$ cat src/rtl/spi_pkg.sv
// Shared SPI memory definitions: transaction FSM state encoding and default field widths.
package spi_pkg;

   localparam int DEF_ADDR_BITS = 7;
   localparam int DEF_WORD_BITS = 8;

   typedef enum logic [2:0] {
      IDLE        = 3'd0,
      GET_ADDR    = 3'd1,
      GOT_ADDR    = 3'd2,
      READ_LOAD   = 3'd3,
      READ_SHIFT  = 3'd4,
      WRITE_SHIFT = 3'd5,
      WRITE_STORE = 3'd6,
      DONE        = 3'd7
   } spi_state_t;

   // Wide enough to hold the larger of the two phase lengths without wrapping.
   function automatic int cnt_width(input int addr_bits, input int word_bits);
      int longest;
      longest = ((addr_bits + 1) > word_bits) ? (addr_bits + 1) : word_bits;
      return $clog2(longest + 1);
   endfunction

endpackage

$ cat src/rtl/spi_bit_counter.sv
// SCLK edge counter for one transaction phase; at_terminal flags that the next increment hits terminal.
module spi_bit_counter #(
   parameter int CNT_W = 4
) (
   input  logic             clk,
   input  logic             reset_n,
   input  logic             clear,
   input  logic             inc,
   input  logic [CNT_W-1:0] terminal,
   output logic             at_terminal
);

   logic [CNT_W-1:0] count;

   assign at_terminal = ((count + CNT_W'(1)) == terminal);

   always_ff @(posedge clk or negedge reset_n) begin
      if (!reset_n) begin
         count <= '0;
      end else if (clear) begin
         count <= '0;
      end else if (inc) begin
         count <= count + CNT_W'(1);
      end
   end

endmodule

$ cat src/rtl/spi_transaction_fsm.sv
// SPI slave transaction sequencer: address+R/W byte, then one data byte; Moore outputs, all registered.
module spi_transaction_fsm
   import spi_pkg::*;
#(
   parameter int ADDR_BITS = DEF_ADDR_BITS,
   parameter int WORD_BITS = DEF_WORD_BITS
) (
   input  logic clk,
   input  logic reset_n,
   input  logic cs_n,
   input  logic sclk_posedge,
   input  logic sclk_negedge,
   input  logic rw_bit,
   output logic addr_we,
   output logic sr_we,
   output logic dm_we,
   output logic miso_bufe,
   output logic busy
);

   localparam int               CNT_W   = cnt_width(ADDR_BITS, WORD_BITS);
   localparam logic [CNT_W-1:0] ADDR_TC = CNT_W'(ADDR_BITS + 1);
   localparam logic [CNT_W-1:0] WORD_TC = CNT_W'(WORD_BITS);

   spi_state_t       state;
   logic             cnt_clear;
   logic             cnt_inc;
   logic             cnt_tc;
   logic [CNT_W-1:0] cnt_term;

   // Only the edge that belongs to the current phase is counted; everything else is dropped.
   always_comb begin
      cnt_clear = cs_n || (state == IDLE) || (state == GOT_ADDR);
      cnt_inc   = ((state == GET_ADDR)    && sclk_posedge) ||
                  ((state == WRITE_SHIFT) && sclk_posedge) ||
                  ((state == READ_SHIFT)  && sclk_negedge);
      cnt_term  = (state == GET_ADDR) ? ADDR_TC : WORD_TC;
   end

   spi_bit_counter #(
      .CNT_W (CNT_W)
   ) u_bit_counter (
      .clk         (clk),
      .reset_n     (reset_n),
      .clear       (cnt_clear),
      .inc         (cnt_inc),
      .terminal    (cnt_term),
      .at_terminal (cnt_tc)
   );

   // Outputs are assigned alongside the state they decode, so each equals a decode of the new state.
   always_ff @(posedge clk or negedge reset_n) begin
      if (!reset_n) begin
         state     <= IDLE;
         addr_we   <= 1'b0;
         sr_we     <= 1'b0;
         dm_we     <= 1'b0;
         miso_bufe <= 1'b0;
         busy      <= 1'b0;
      end else begin
         addr_we   <= 1'b0;
         sr_we     <= 1'b0;
         dm_we     <= 1'b0;
         miso_bufe <= 1'b0;
         busy      <= 1'b1;
         if (cs_n) begin
            state <= IDLE;
            busy  <= 1'b0;
         end else begin
            case (state)
               IDLE: state <= GET_ADDR;
               GET_ADDR: begin
                  if (sclk_posedge && cnt_tc) begin
                     state   <= GOT_ADDR;
                     addr_we <= 1'b1;
                  end
               end
               GOT_ADDR: begin
                  if (rw_bit) begin
                     state <= READ_LOAD;
                     sr_we <= 1'b1;
                  end else begin
                     state <= WRITE_SHIFT;
                  end
               end
               READ_LOAD: begin
                  state     <= READ_SHIFT;
                  miso_bufe <= 1'b1;
               end
               READ_SHIFT: begin
                  if (sclk_negedge && cnt_tc) begin
                     state <= DONE;
                  end else begin
                     miso_bufe <= 1'b1;
                  end
               end
               WRITE_SHIFT: begin
                  if (sclk_posedge && cnt_tc) begin
                     state <= WRITE_STORE;
                     dm_we <= 1'b1;
                  end
               end
               WRITE_STORE: state <= DONE;
               default:     state <= state;
            endcase
         end
      end
   end

endmodule
$ cat config.mk
export PLATFORM = asap7
export DESIGN_NAME = spi_transaction_fsm
export DESIGN_NICKNAME = d
export VERILOG_FILES = /design/src/rtl/spi_pkg.sv /design/src/rtl/spi_bit_counter.sv /design/src/rtl/spi_transaction_fsm.sv
export SDC_FILE = /design/constraint.sdc
export NUM_CORES = 1
export LEC_CHECK = 0
export ABC_CLOCK_PERIOD_IN_PS = 128
export BUFFER_PORTS_ARGS = -buffer_cell BUFx2_ASAP7_75t_R
export CAP_MARGIN = 25
export CORE_MARGIN = 2
export CORE_UTILIZATION = 45
export CORNER = BC
export DETAILED_ROUTE_END_ITERATION = 16
export PLACE_DENSITY = 0.69
export SLEW_MARGIN = 20
export SYNTH_ARGS = -nofsm -noshare
export SYNTH_HDL_FRONTEND = slang
export SYNTH_SLANG_ARGS = --single-unit
$ cat constraint.sdc
# times in ps, capacitances in fF
create_clock -name clk -period 128 [get_ports clk]
set_input_delay 32 -clock clk [delete_from_list [all_inputs] [get_ports clk]]
set_output_delay 32 -clock clk [all_outputs]
set_load 5 [all_outputs]
# Word level (Yosys, flattened, before mapping)
# Cells that the tools add are included.
# totals
output_inout_bits	5
ff_bits	12
mem_count	0
mem_bits_ro	0
ramBits	0
latchBits	0
in_bits	6
# op_classes
n_mul	0
n_shift	0
n_div	0
n_eq_ne	10
mux	20
addsub	1
magnitude_cmp	0
bitwise	0
n_reduce_logical	13
# ops
op	n
one-hot mux 3 bit (7 select lines)	1
2-to-1 mux 3 bit	5
2-to-1 mux 1 bit	11
equality test 3 bit, second input constant	3
!= test 3 x 2 -> 1 bit, second input constant	3
2-to-1 mux 4 bit	2
nonzero test 8 bit	1
equality test 3 x 2 -> 1 bit, second input constant	2
logical AND 1 bit	5
adder 4 x 1 -> 4 bit, second input constant	1
equality test 4 bit, second input constant	1
logical OR 1 bit	4
AND reduction 4 bit	1
equality test 3 x 1 -> 1 bit, second input constant	1
logical NOT 3 bit	1
one-hot mux 1 bit (2 select lines)	1
nonzero test 2 bit	1

# Longest topological paths before layout
# Gate-level depths: netlist of run 1.
# logic_depth
word_depth	6
ltp_mapped	5
ltp_nobuf	4

# Hierarchy
# From an unflattened synthesis of run 1, not the netlist that was laid out.
# hier_totals
cells_unflattened	77
hier_area_um2	10.687
# modules_own_cells
mod	cells_each	instances	seq_area_each_um2	area_per_inst_um2
spi_transaction_fsm	46	1	3.033	6.328
spi_bit_counter	31	1	1.516	4.359

# Least setup slack after synthesis of run 1
# No wires, ideal clock.
# synth_timing
path_kind	register to register
startpoint	register u_bit_counter.count[1]
endpoint	register state[0]
path_stages_with_launch	5
t_arrival_ps	141.6
setup_slack_ps	-19.5
path_buffers	0
t_required_ps	122.1
path_cell_list	DFFASRHQNx1 -> NOR2x2 -> AND4x1 -> OR5x1 -> OA211x2
# synth_between
elab_chain_len	5
elab_cells_between_ends	8
# synth_lines
item	line_no	text
from (decl)	spi_bit_counter.sv:13	logic [CNT_W-1:0] count;
from (signal assigned)	spi_bit_counter.sv:23	count <= count + CNT_W'(1);
adder 4 x 1 -> 4 bit *	spi_bit_counter.sv:15	assign at_terminal = ((count + CNT_W'(1)) == terminal);
equality test 4 bit *	spi_bit_counter.sv:15	
logical AND 1 bit, on equally long branches	spi_transaction_fsm.sv:73, spi_transaction_fsm.sv:98, spi_transaction_fsm.sv:91	
!= test 3 x 2 -> 1 bit (no line)	n/a	
AND reduction 4 bit (no line) *	n/a	
to (signal assigned)	spi_transaction_fsm.sv:104	default: state <= state;
to (decl)	spi_transaction_fsm.sv:25	spi_state_t state;
# Mark *: on every way between the ends. The rest lies on a longest branch, timed or not.
# A chain may end at the register's enable or synchronous reset.

# Worst setup path after layout of run 1
# layout_timing
startpoint	register state[0]
endpoint	register u_bit_counter.count[3]
# layout_between
elab_chain_len	5
elab_cells_between_ends	14
# layout_lines
item	line_no	text
equality test 3 x 1 -> 1 bit or equality test 3 bit (tied branches)	spi_transaction_fsm.sv:34, spi_transaction_fsm.sv:35	
logical AND 1 bit, on equally long branches	spi_transaction_fsm.sv:34, spi_transaction_fsm.sv:35	
logical OR 1 bit	spi_transaction_fsm.sv:34	cnt_inc = ((state == GET_ADDR) && sclk_posedge) ||
logical OR 1 bit	spi_transaction_fsm.sv:35	((state == WRITE_SHIFT) && sclk_posedge) ||
nonzero test 2 bit (no line)	n/a	
# Parallel ways exist; a longest one is shown, timed or not.

==> results of run 1 <==
==> metrics by stage <==
stage / TNS (ps) / std cells / setup WS, ps / utilization [%] / total power [mW]
2_1_floorplan: -105 / 79 / -18.3 / - / 0.167
3_3_place_gp: -122 / 130 / -19.2 / 64.3 / 0.192
3_5_place_dp: -132 / 130 / -20.6 / 64.3 / 0.193
4_1_cts: -127 / 139 / -20.4 / 68.9 / 0.318
5_1_grt: -171 / 139 / -23.2 / 68.9 / 0.328
6_report: -130 / 139 / -20.6 / 68.9 / 0.317
==> worst max path at each step <==
stage | from | endpoint | cells after the start
after floorplan | u_bit_counter.count[1] | state[0] | 4
after global placement | u_bit_counter.count[1] | state[0] | 4
after detailed placement | state[0] | u_bit_counter.count[3] | 4
after CTS | state[0] | u_bit_counter.count[3] | 5
after global routing | state[0] | u_bit_counter.count[3] | 5
final | state[0] | u_bit_counter.count[3] | 5
==> power groups by stage <==
stage                     clock network (mW)  registers, mW  logic (mW)
after CTS                              0.118         0.0999       0.100
after detailed placement                   0          0.104      0.0888
after floorplan                            0          0.103      0.0637
after global placement                     0          0.104      0.0882
final                                  0.116         0.0999       0.101
after global routing                   0.123          0.100       0.105
==> metal layers <==
metal,vias to the layer above,track usage [%],share of wire (%)
M2,430,6.49,38
M3,42,6.06,49
M6,0,0,0
M4,9,1.13,6.9
M5,0,2.12,4.8
M7,-,0,0
M1,305,-,-
==> repair_timing <==
item | 4_1_cts | 5_1_grt
setup buffers | 5 | 0
endpoints found under the setup margin | 14 | 16
gates resized for setup | 5 | 0
pin swaps | 11 | 2
==> final cells by class <==
cell class / count / area [um2] / share of cell area, %
repair buffers: 28 / 2.49 / 18.2
well taps: 32 / 0.933 / 6.83
multi-input cells: 39 / 4.23 / 30.9
clock buffers: 4 / 0.394 / 2.88
tie cells: 12 / 0.525 / 3.84
flip-flops and latches: 12 / 4.55 / 33.3
inverters: 12 / 0.539 / 3.95
==> placed cells by master (no fill, tap or decap), drive strengths merged, types with 2 or more instances in the layout <==
cell and instances:
AND2 3, AND3 2, AND4 4, AND5 4, AO21 5, AOI21 3, BUF 32, DFFASRHQN 12
INV 12, NAND2 3, NOR2 3, OR4 3, OR5 2, TIEHI 12
==> kinds of logic after synthesis <==
| group | after synthesis | share of synthesized area (%) |
|---|---|---|
| buffers and inverters | 16 | 9.57 |
| and+or+nand+nor | 25 | 26.2 |
| DFF | 12 | 46.6 |
| other | 1 | 0.448 |
| AOI/OAI and AO/OA | 14 | 17.2 |
==> worst reg2reg max path: stages (launching register included) <==
cell and delay, ps:
DFFASRHQNx1_ASAP7_75t_R 44, BUFx3_ASAP7_75t_R 19, AOI21x1_ASAP7_75t_R 15, AND2x2_ASAP7_75t_R 17, AND5x1_ASAP7_75t_R 30, AO21x2_ASAP7_75t_R 13
==> sequential cells by signal (all words and copies together), names as in the netlist <==
register and count:
u_bit_counter.count 4, addr_we 1, sr_we 1, state 3
dm_we 1, busy 1, miso_bufe 1
==> results.cfg, run 1 <==
[hold_path]
min-delay-path-class = input pin to async pin

[pwr]
clock_power_share_pct = 36.7
power.share.switching_pct = 33.6
cellInternalPower_mw = 0.211
power.density_nw_per_um2 = 23200
net_switching_power_of_the_design_mw = 0.106
share_comb_of_total_power_pct = 31.8
pwr-share-seq_pct = 31.5
power.leakage_nw = 6.94
ir_drop_mv = 6.49

[drt]
vias_after_detailed_routing = 786
detail_route.drc_violations = 0
post_route_wl_um = 188
dr_wl_m3_um = 93
number_of_drc_markers_in_iteration_0 = 21
detail-route-antenna-nets = 0
avgViaCountPerCell = 5.65
routedWlPerCell_um = 1.35
drt_m2_wl_um = 71
number_of_search_and_repair_iterations_in_the_first_detailed_routing_pass = 2
m4_routed_wirelength_um = 13

[placement]
postPlaceCellArea_um2 = 12.8
hpwl_um = 142
gp_congestion = 0.489
buffers_added_on_ports = 10

[setup_path]
cp_slowest_stage_delay_ps = 44
timing.reg2reg.worst_path_depth = 5
critical_path_launch_point_type = register
critical_path.reg2reg.endpoint = u_bit_counter.count[3]
worst-setup-path-type = register to register
timing.critical_path.max_delay_family = simple AND/OR/NAND/NOR gates
crit_path_cell_trace = BUFx3 -> AOI21x1 -> AND2x2 -> AND5x1 -> AO21x2
critPathSlowestCell = DFFASRHQNx1_ASAP7_75t_R
critical_path_at_ps = 168
worst_r2r_startpoint = state[0]
worst-path-max-fanout = 4
worst-path-buf-inv = 1
worst_ep_required_time_ps = 148
reg2reg_setup_slack_ps = -21
element_type_at_the_critical_path_end = register

[timing]
fin_crit_ps = 149
fin_skew_ps = 1.88
worst_slew_margin_rel_pct = 87.9
share_of_the_clock_period_used_by_the_worst_path_pct = 116
final-hold-violation-count = 0
grt_setup_unrepaired = true
hold_slack_ps = 0.863
clock.fmax_mhz = 6730
final_worst_slack_ps = -20.6
finalSetupViolations = 11
maxSlewViolCount = 0
worst_slew_pin_slew_ps = 38.9

[global_route]
grt_use_total_pct = 3.22
grt_overflow_total = 0
number_of_global_route_vias_before_repair = 710
maximum_number_of_pins_on_one_net_before_global_route_repair = 13
grt_first_pass_wirelength_um = 312

[synth]
netlist.area_leader.share_pct = 46.6
post-synth-top-area-cell = DFFASRHQNx1_ASAP7_75t_R
post-synth-top-count-cell = DFFASRHQNx1_ASAP7_75t_R
avgSynthCellArea_um2 = 0.143
syn-instance-count = 68
synth-seq-area-share_pct = 46.6
yosysUniqueCellTypes = 27
synthArstFlopShare_pct = 100
synth_top_cells_by_area = DFFASRHQNx1_ASAP7_75t_R, INVx1_ASAP7_75t_R, AND5x1_ASAP7_75t_R
synthesis.yosys.warnings = 1
syn_area_um2 = 9.75
yosys_most_used_dff = DFFASRHQNx1_ASAP7_75t_R
yosys_register_bits = 12
yosys-top-cells-count = DFFASRHQNx1_ASAP7_75t_R, INVx1_ASAP7_75t_R, AND5x1_ASAP7_75t_R

[die]
die_area_um2 = 74.9
chipHeight_um = 8.66
initial_standard_cell_utilization_of_the_core_pct = 49.2
rows = 16
die-width_um = 8.66
boundaryPins = 11
core-area_um2 = 19.8

[final_layout]
fillerInstances = 107
proportion_of_layout_cells_with_a_drive_suffix_above_1_pct = 42.1
nNetsFinal = 114
antenna-diode-count = 0
finalInstanceArea_um2 = 13.7
syn2layout_area_growth_pct = 40.1

[clocking]
cts_buffers = 3
ctsHtreeMaxLevel = 1
cts_buffer_depth = 2
cts.sink_count = 12
clk_transition_reported_paths_ps = 18
clk-insertion-delay-late_ps = 31
tritoncts = built
cts_root_buf = BUFx2_ASAP7_75t_R
ctsHoldBuffers = 0

[outcome]
failing_checks = setup timing
outcome = finished, violations left

[run]
timing.max_cap.violations = 0
Power figures use the tool's default switching activity.
==> run 2, diff against run 1 <==
--- a/config.mk
+++ b/config.mk
@@ -16,4 +16,6 @@
 export SLEW_MARGIN = 20
 export SYNTH_ARGS = -nofsm -noshare
 export SYNTH_HDL_FRONTEND = slang
+export SYNTH_HIERARCHICAL = 1
+export SYNTH_MINIMUM_KEEP_SIZE = 0
 export SYNTH_SLANG_ARGS = --single-unit
==> run 2 against run 1 <==
Net effect: the flow still finishes with violations (setup timing); first-iteration DRC count shrank 71%; sequential power is 27% higher; critical endpoint is now miso_bufe; flip-flop and latch count is the same; critical path depth grew 1; die area increased by 5.1%; fmax fell by 26%; register-to-register slack worse by 51 ps; synthesized cell count grew 13%; critical path type unchanged; utilization shrank 3.9 points; clock-buffer cell count decreased by 1.
==> results.cfg, run 2 <==
[final_layout]
final_core_util_pct = 65.0
multiInputGateArea_um2 = 4.93
fillerInstances = 127
nNetsFinal = 126
proportion_of_layout_cells_with_a_drive_suffix_above_1_pct = 39.0
largest_register_ffs = 4
top_regs = u_bit_counter/count: 4 flops, state: 3 flops
area.sequential_um2 = 4.55
layout_common_cells = BUFx3_ASAP7_75t_R, TIEHIx1_ASAP7_75t_R, DFFASRHQNx1_ASAP7_75t_R, INVx1_ASAP7_75t_R, BUFx2_ASAP7_75t_R
layout_commonest_cell = BUFx3_ASAP7_75t_R
syn2layout_area_growth_pct = 34.1
max_flop_register = u_bit_counter/count
antenna-diode-count = 0

[clocking]
cts.sink_count = 12
cts_root_buf = BUFx2_ASAP7_75t_R
cts_buffers = 3
cts_buffer_depth = 2
clk-insertion-delay-late_ps = 30
ctsHtreeMaxLevel = 1
clk_transition_reported_paths_ps = 16
tritoncts = built

[timing]
share_of_the_clock_period_used_by_the_worst_path_pct = 156
fin_skew_ps = 2.09
final_worst_slack_ps = -71.9
grt_setup_unrepaired = true
finalSetupViolations = 9
maxSlewViolCount = 0
clock.fmax_mhz = 5000
hold_slack_ps = 1.97
worst_slew_pin_slew_ps = 38.3
final-hold-violation-count = 0
worst_slew_margin_rel_pct = 88.0
fin_crit_ps = 200

[setup_path]
worst_ep_required_time_ps = 144
critical_path_launch_point_type = register
timing.reg2reg.worst_path_depth = 6
worst-setup-path-type = register to register
worstSetupStartpoint = u_bit_counter/count[2]
reg2reg_setup_slack_ps = -72
critical_path.reg2reg.endpoint = miso_bufe
element_type_at_the_critical_path_end = register
worst-path-max-fanout = 4
critical_path_at_ps = 216
worst_r2r_startpoint = u_bit_counter/count[2]
critPathCapture = miso_bufe

[synth]
yosysUniqueCellTypes = 26
netlist.area_leader.share_pct = 42.6
synth_top_cells_by_area = DFFASRHQNx1_ASAP7_75t_R, INVx1_ASAP7_75t_R, AND5x1_ASAP7_75t_R
synthesis.yosys.warnings = 33
post-synth-top-area-cell = DFFASRHQNx1_ASAP7_75t_R
post-synth-top-count-cell = DFFASRHQNx1_ASAP7_75t_R
yosys_most_used_dff = DFFASRHQNx1_ASAP7_75t_R
synthArstFlopShare_pct = 100
avgSynthCellArea_um2 = 0.139
syn_area_um2 = 10.7
syn-instance-count = 77
synth-seq-area-share_pct = 42.6
yosys_register_bits = 12
yosys-top-cells-count = DFFASRHQNx1_ASAP7_75t_R, INVx1_ASAP7_75t_R, AO21x1_ASAP7_75t_R

[die]
boundaryPins = 11
die_area_um2 = 78.7
die-width_um = 8.87
core-area_um2 = 22.1
rows = 17
chipHeight_um = 8.87
initial_standard_cell_utilization_of_the_core_pct = 48.4

[pwr]
pwr-share-seq_pct = 31.3
share_comb_of_total_power_pct = 50.0
clock_power_share_pct = 18.6
ir_drop_mv = 8.16
power.total_mw = 0.406
power.density_nw_per_um2 = 28300
power.leakage_nw = 7.47
power.share.switching_pct = 38.7
net_switching_power_of_the_design_mw = 0.157
cellInternalPower_mw = 0.249

[global_route]
grt_use_total_pct = 3.16
grt_first_pass_wirelength_um = 320
grt_overflow_total = 0
number_of_global_route_vias_before_repair = 768
maximum_number_of_pins_on_one_net_before_global_route_repair = 13

[drt]
detail-route-antenna-nets = 0
vias_after_detailed_routing = 792
routedWlPerCell_um = 1.22
number_of_search_and_repair_iterations_in_the_first_detailed_routing_pass = 2
avgViaCountPerCell = 5.21
number_of_drc_markers_in_iteration_0 = 6
detail_route.drc_violations = 0
post_route_wl_um = 185

[hold_path]
min-delay-path-class = input pin to async pin

[placement]
hpwl_um = 151
gp_congestion = 0.505
buffers_added_on_ports = 10

[outcome]
failing_checks = setup timing
outcome = finished, violations left

[run]
timing.max_cap.violations = 0
-- run 2: cell families after synthesis --
group / synth area share (%)
xor gates and xnor gates: 7.64
other: 1.23
DFF: 42.6
and+or+nand+nor: 24.6
AOI/OAI and AO/OA: 13.9
buffers and inverters: 10.1
-- run 2: layer usage --
metal	wire length, um	vias up	global-route usage, %	part of all wire, %
M1	-	316	-	-
M2	67	423	6.18	36
M3	88	44	6.02	48
M4	19	9	1.67	10
M5	9	0	1.69	4.9
M6	0	0	0	0
M7	0	-	0	0
-- run 2: layout make-up --
cell class / instances / share of cell area (%)
Tie cell: 20 / 6.10
Inverter: 12 / 4.17
Tap cell: 34 / 6.92
Clock buffer: 3 / 1.53
Multi-Input combinational cell: 46 / 34.4
Timing Repair Buffer: 25 / 15.2
Sequential cell: 12 / 31.7
-- run 2: worst max-delay path, cell delays in order (launching register included) --
cell,delay [ps]
DFFASRHQNx1_ASAP7_75t_R,49
OR3x2_ASAP7_75t_R,31
XNOR2x1_ASAP7_75t_R,15
OA211x2_ASAP7_75t_R,30
AND2x2_ASAP7_75t_R,16
OR5x1_ASAP7_75t_R,34
NAND2x1_ASAP7_75t_R,10
-- run 2: timing repair --
item | CTS | global route
endpoints found under the setup margin | 14 | 14
setup buffers | 1 | 1
hold buffers | 0 | 0
gates resized for setup | 5 | 0
pin swaps | 1 | 2
-- run 2: metrics by stage --
step | area (um2) | worst slack, ps | setup TNS [ps] | instances
final | 14.3 | -71.9 | -349 | 152
after global routing | 14.3 | -75.6 | -396 | 152
after CTS | 14.2 | -71.1 | -344 | 151
after detailed placement | 13.9 | -67.9 | -322 | 147
after global placement | 13.9 | -64.6 | -308 | 147
after floorplan | 11.5 | -75.0 | -384 | 94
-- run 2: how the worst min path moves through the flow --
stage | slack (ps) | to | startpoint
after global routing | 2 | state[2] | reset_n
after floorplan | 15 | addr_we | reset_n
after CTS | 3 | u_bit_counter/count[3] | reset_n
after detailed placement | 37 | state[2] | reset_n
final | 2 | u_bit_counter/count[3] | reset_n
after global placement | 37 | state[2] | reset_n
-- run 2: power groups by stage --
stage	logic [mW]	registers (mW)	clock network (mW)
5_1_grt	0.211	0.128	0.0833
2_1_floorplan	0.163	0.124	0
3_5_place_dp	0.195	0.130	0
3_3_place_gp	0.194	0.129	0
4_1_cts	0.197	0.127	0.0769
6_report	0.203	0.127	0.0757
==> run 3, diff against run 2 <==
==> constraint.sdc (replaced) <==
# times in ps, capacitances in fF
create_clock -name clk -period 128 [get_ports clk]
set_input_delay 19.2 -clock clk [delete_from_list [all_inputs] [get_ports clk]]
set_output_delay 19.2 -clock clk [all_outputs]
set_load 5 [all_outputs]
==> run 3 against run 2 <==
Net effect: the flow still finishes with violations (setup timing); largest cell class unchanged; first-iteration DRC count grew to 3.8 times the previous value; die area is the same; largest power group unchanged; non-clock buffer count up 1; cell count is 0.66% higher; fmax is 0.60% higher; via count is 1.0% lower; routed wire length stayed put; combinational power barely moved.
==> results.cfg, run 3 (synthesized netlist as in run 2, its figures left out) <==
[timing]
clock.fmax_mhz = 5030
final-hold-violation-count = 0
worst_slew_margin_rel_pct = 87.7
fin_skew_ps = 1.60
fin_crit_ps = 199
share_of_the_clock_period_used_by_the_worst_path_pct = 155
grt_setup_unrepaired = true
final_worst_slack_ps = -70.7
finalSetupViolations = 9
maxSlewViolCount = 0
hold_slack_ps = 1.21
worst_slew_pin_slew_ps = 39.4

[drt]
vias_after_detailed_routing = 784
number_of_drc_markers_in_iteration_0 = 23
post_route_wl_um = 185
drt_m2_wl_um = 66
avgViaCountPerCell = 5.12
routedWlPerCell_um = 1.21
detail_route.drc_violations = 0
detail-route-antenna-nets = 0
m4_routed_wirelength_um = 22
number_of_search_and_repair_iterations_in_the_first_detailed_routing_pass = 3
dr_wl_m3_um = 88

[setup_path]
critPathCapture = miso_bufe
worstSetupStartpoint = u_bit_counter/count[2]
critical_path.reg2reg.endpoint = miso_bufe
worst_r2r_startpoint = u_bit_counter/count[2]
worst-path-max-fanout = 3
element_type_at_the_critical_path_end = register
reg2reg_setup_slack_ps = -71
critPathSlowestCell = DFFASRHQNx1_ASAP7_75t_R
worst-setup-path-type = register to register
crit_path_cell_trace = OR3x2 -> XNOR2x1 -> OA211x2 -> AND2x2 -> OR5x1 -> NAND2x1
critical_path_at_ps = 215
worst_ep_required_time_ps = 144
critical_path_launch_point_type = register
timing.reg2reg.worst_path_depth = 6
cp_slowest_stage_delay_ps = 49

[die]
core-area_um2 = 22.1
boundaryPins = 11
die_area_um2 = 78.7
initial_standard_cell_utilization_of_the_core_pct = 48.4
rows = 17
chipHeight_um = 8.87
die-width_um = 8.87

[outcome]
failing_checks = setup timing
outcome = finished, violations left

[final_layout]
layout_common_cells = BUFx2_ASAP7_75t_R, TIEHIx1_ASAP7_75t_R, BUFx3_ASAP7_75t_R, DFFASRHQNx1_ASAP7_75t_R, INVx1_ASAP7_75t_R
antenna-diode-count = 0
proportion_of_layout_cells_with_a_drive_suffix_above_1_pct = 41.2
max_flop_register = u_bit_counter/count
largest_register_ffs = 4
top_regs = u_bit_counter/count: 4 flops, state: 3 flops
nNetsFinal = 127
layout_commonest_cell = BUFx2_ASAP7_75t_R
syn2layout_area_growth_pct = 37.2
fillerInstances = 127

[clocking]
cts_buffer_depth = 2
tritoncts = built
cts_root_buf = BUFx2_ASAP7_75t_R
clk_transition_reported_paths_ps = 15
clk-insertion-delay-late_ps = 30
ctsHtreeMaxLevel = 1
cts.sink_count = 12
cts_buffers = 3

[pwr]
ir_drop_mv = 8.65
power.density_nw_per_um2 = 27500
power.leakage_nw = 7.46

[placement]
gp_congestion = 0.502
hpwl_um = 150
buffers_added_on_ports = 10
worst_setup_timing_slack_at_the_placement_stage_ps = -69.3

[global_route]
grt_overflow_total = 0
maximum_number_of_pins_on_one_net_before_global_route_repair = 13
number_of_global_route_vias_before_repair = 759
grt_use_total_pct = 3.29
grt_first_pass_wirelength_um = 327

[hold_path]
min-delay-path-class = input pin to async pin

[run]
timing.max_cap.violations = 0
==> run 3: timing repair <==
action | in CTS | in global routing
hold buffers | 2 | 0
setup buffers | 1 | 1
endpoints found under the setup margin | 9 | 9
endpoints found under the hold margin | 13 | 0
pin swaps | 3 | 2
resized for setup | 2 | 0
==> run 3: through the flow <==
step           instance area [um2]  setup TNS (ps)  std cells  utilization (%)  power [mW]
2_1_floorplan                 11.5            -384         94                -       0.287
3_3_place_gp                  13.8            -307        146             62.5       0.322
3_5_place_dp                  13.8            -332        146             62.5       0.323
4_1_cts                       14.6            -365        152             66.1       0.405
5_1_grt                       14.7            -397        153             66.5       0.423
6_report                      14.7            -356        153             66.5       0.404
==> run 3: power breakdown <==
group	total [mW]	switching (mW)	internal, mW
registers	0.127	0.0121	0.115
logic	0.201	0.104	0.0971
clock network	0.0757	0.0440	0.0317
total	0.404	0.160	0.244
==> run 3: metal layers <==
layer	vias up	global-route usage (%)	share of wire, %
M1	319	-	-
M2	410	6.58	36
M3	47	5.98	48
M4	8	1.93	12
M5	0	1.74	4.3
M6	0	0	0
M7	-	0	0
==> run 3: final cells by class <==
class | instances | area [um2] | area share [%]
multi-input combinational | 46 | 5.28 | 36.0
tap | 34 | 0.991 | 6.76
tie | 20 | 0.875 | 5.96
inverter | 12 | 0.598 | 4.08
clock buffer | 3 | 0.219 | 1.49
sequential | 12 | 4.55 | 31.0
timing repair buffer | 26 | 2.16 | 14.7
==> run 3: worst min path at each step <==
stage	start	end	slack (ps)	cells past startpoint
global route	reset_n	state[2]	0.2	2
global placement	reset_n	state[2]	24	1
finish	reset_n	state[2]	1	2
CTS	reset_n	state[2]	1	2
floorplan	reset_n	addr_we	2	0
detailed placement	reset_n	state[2]	24	1
==> run 3: critical path: cells and delay by family (launching register included) <==
family,cells,cell delay (ps)
AOI/OAI and AO/OA,1,29
xor gates and xnor gates,1,15
and+or+nand+nor,4,92
DFF,1,49
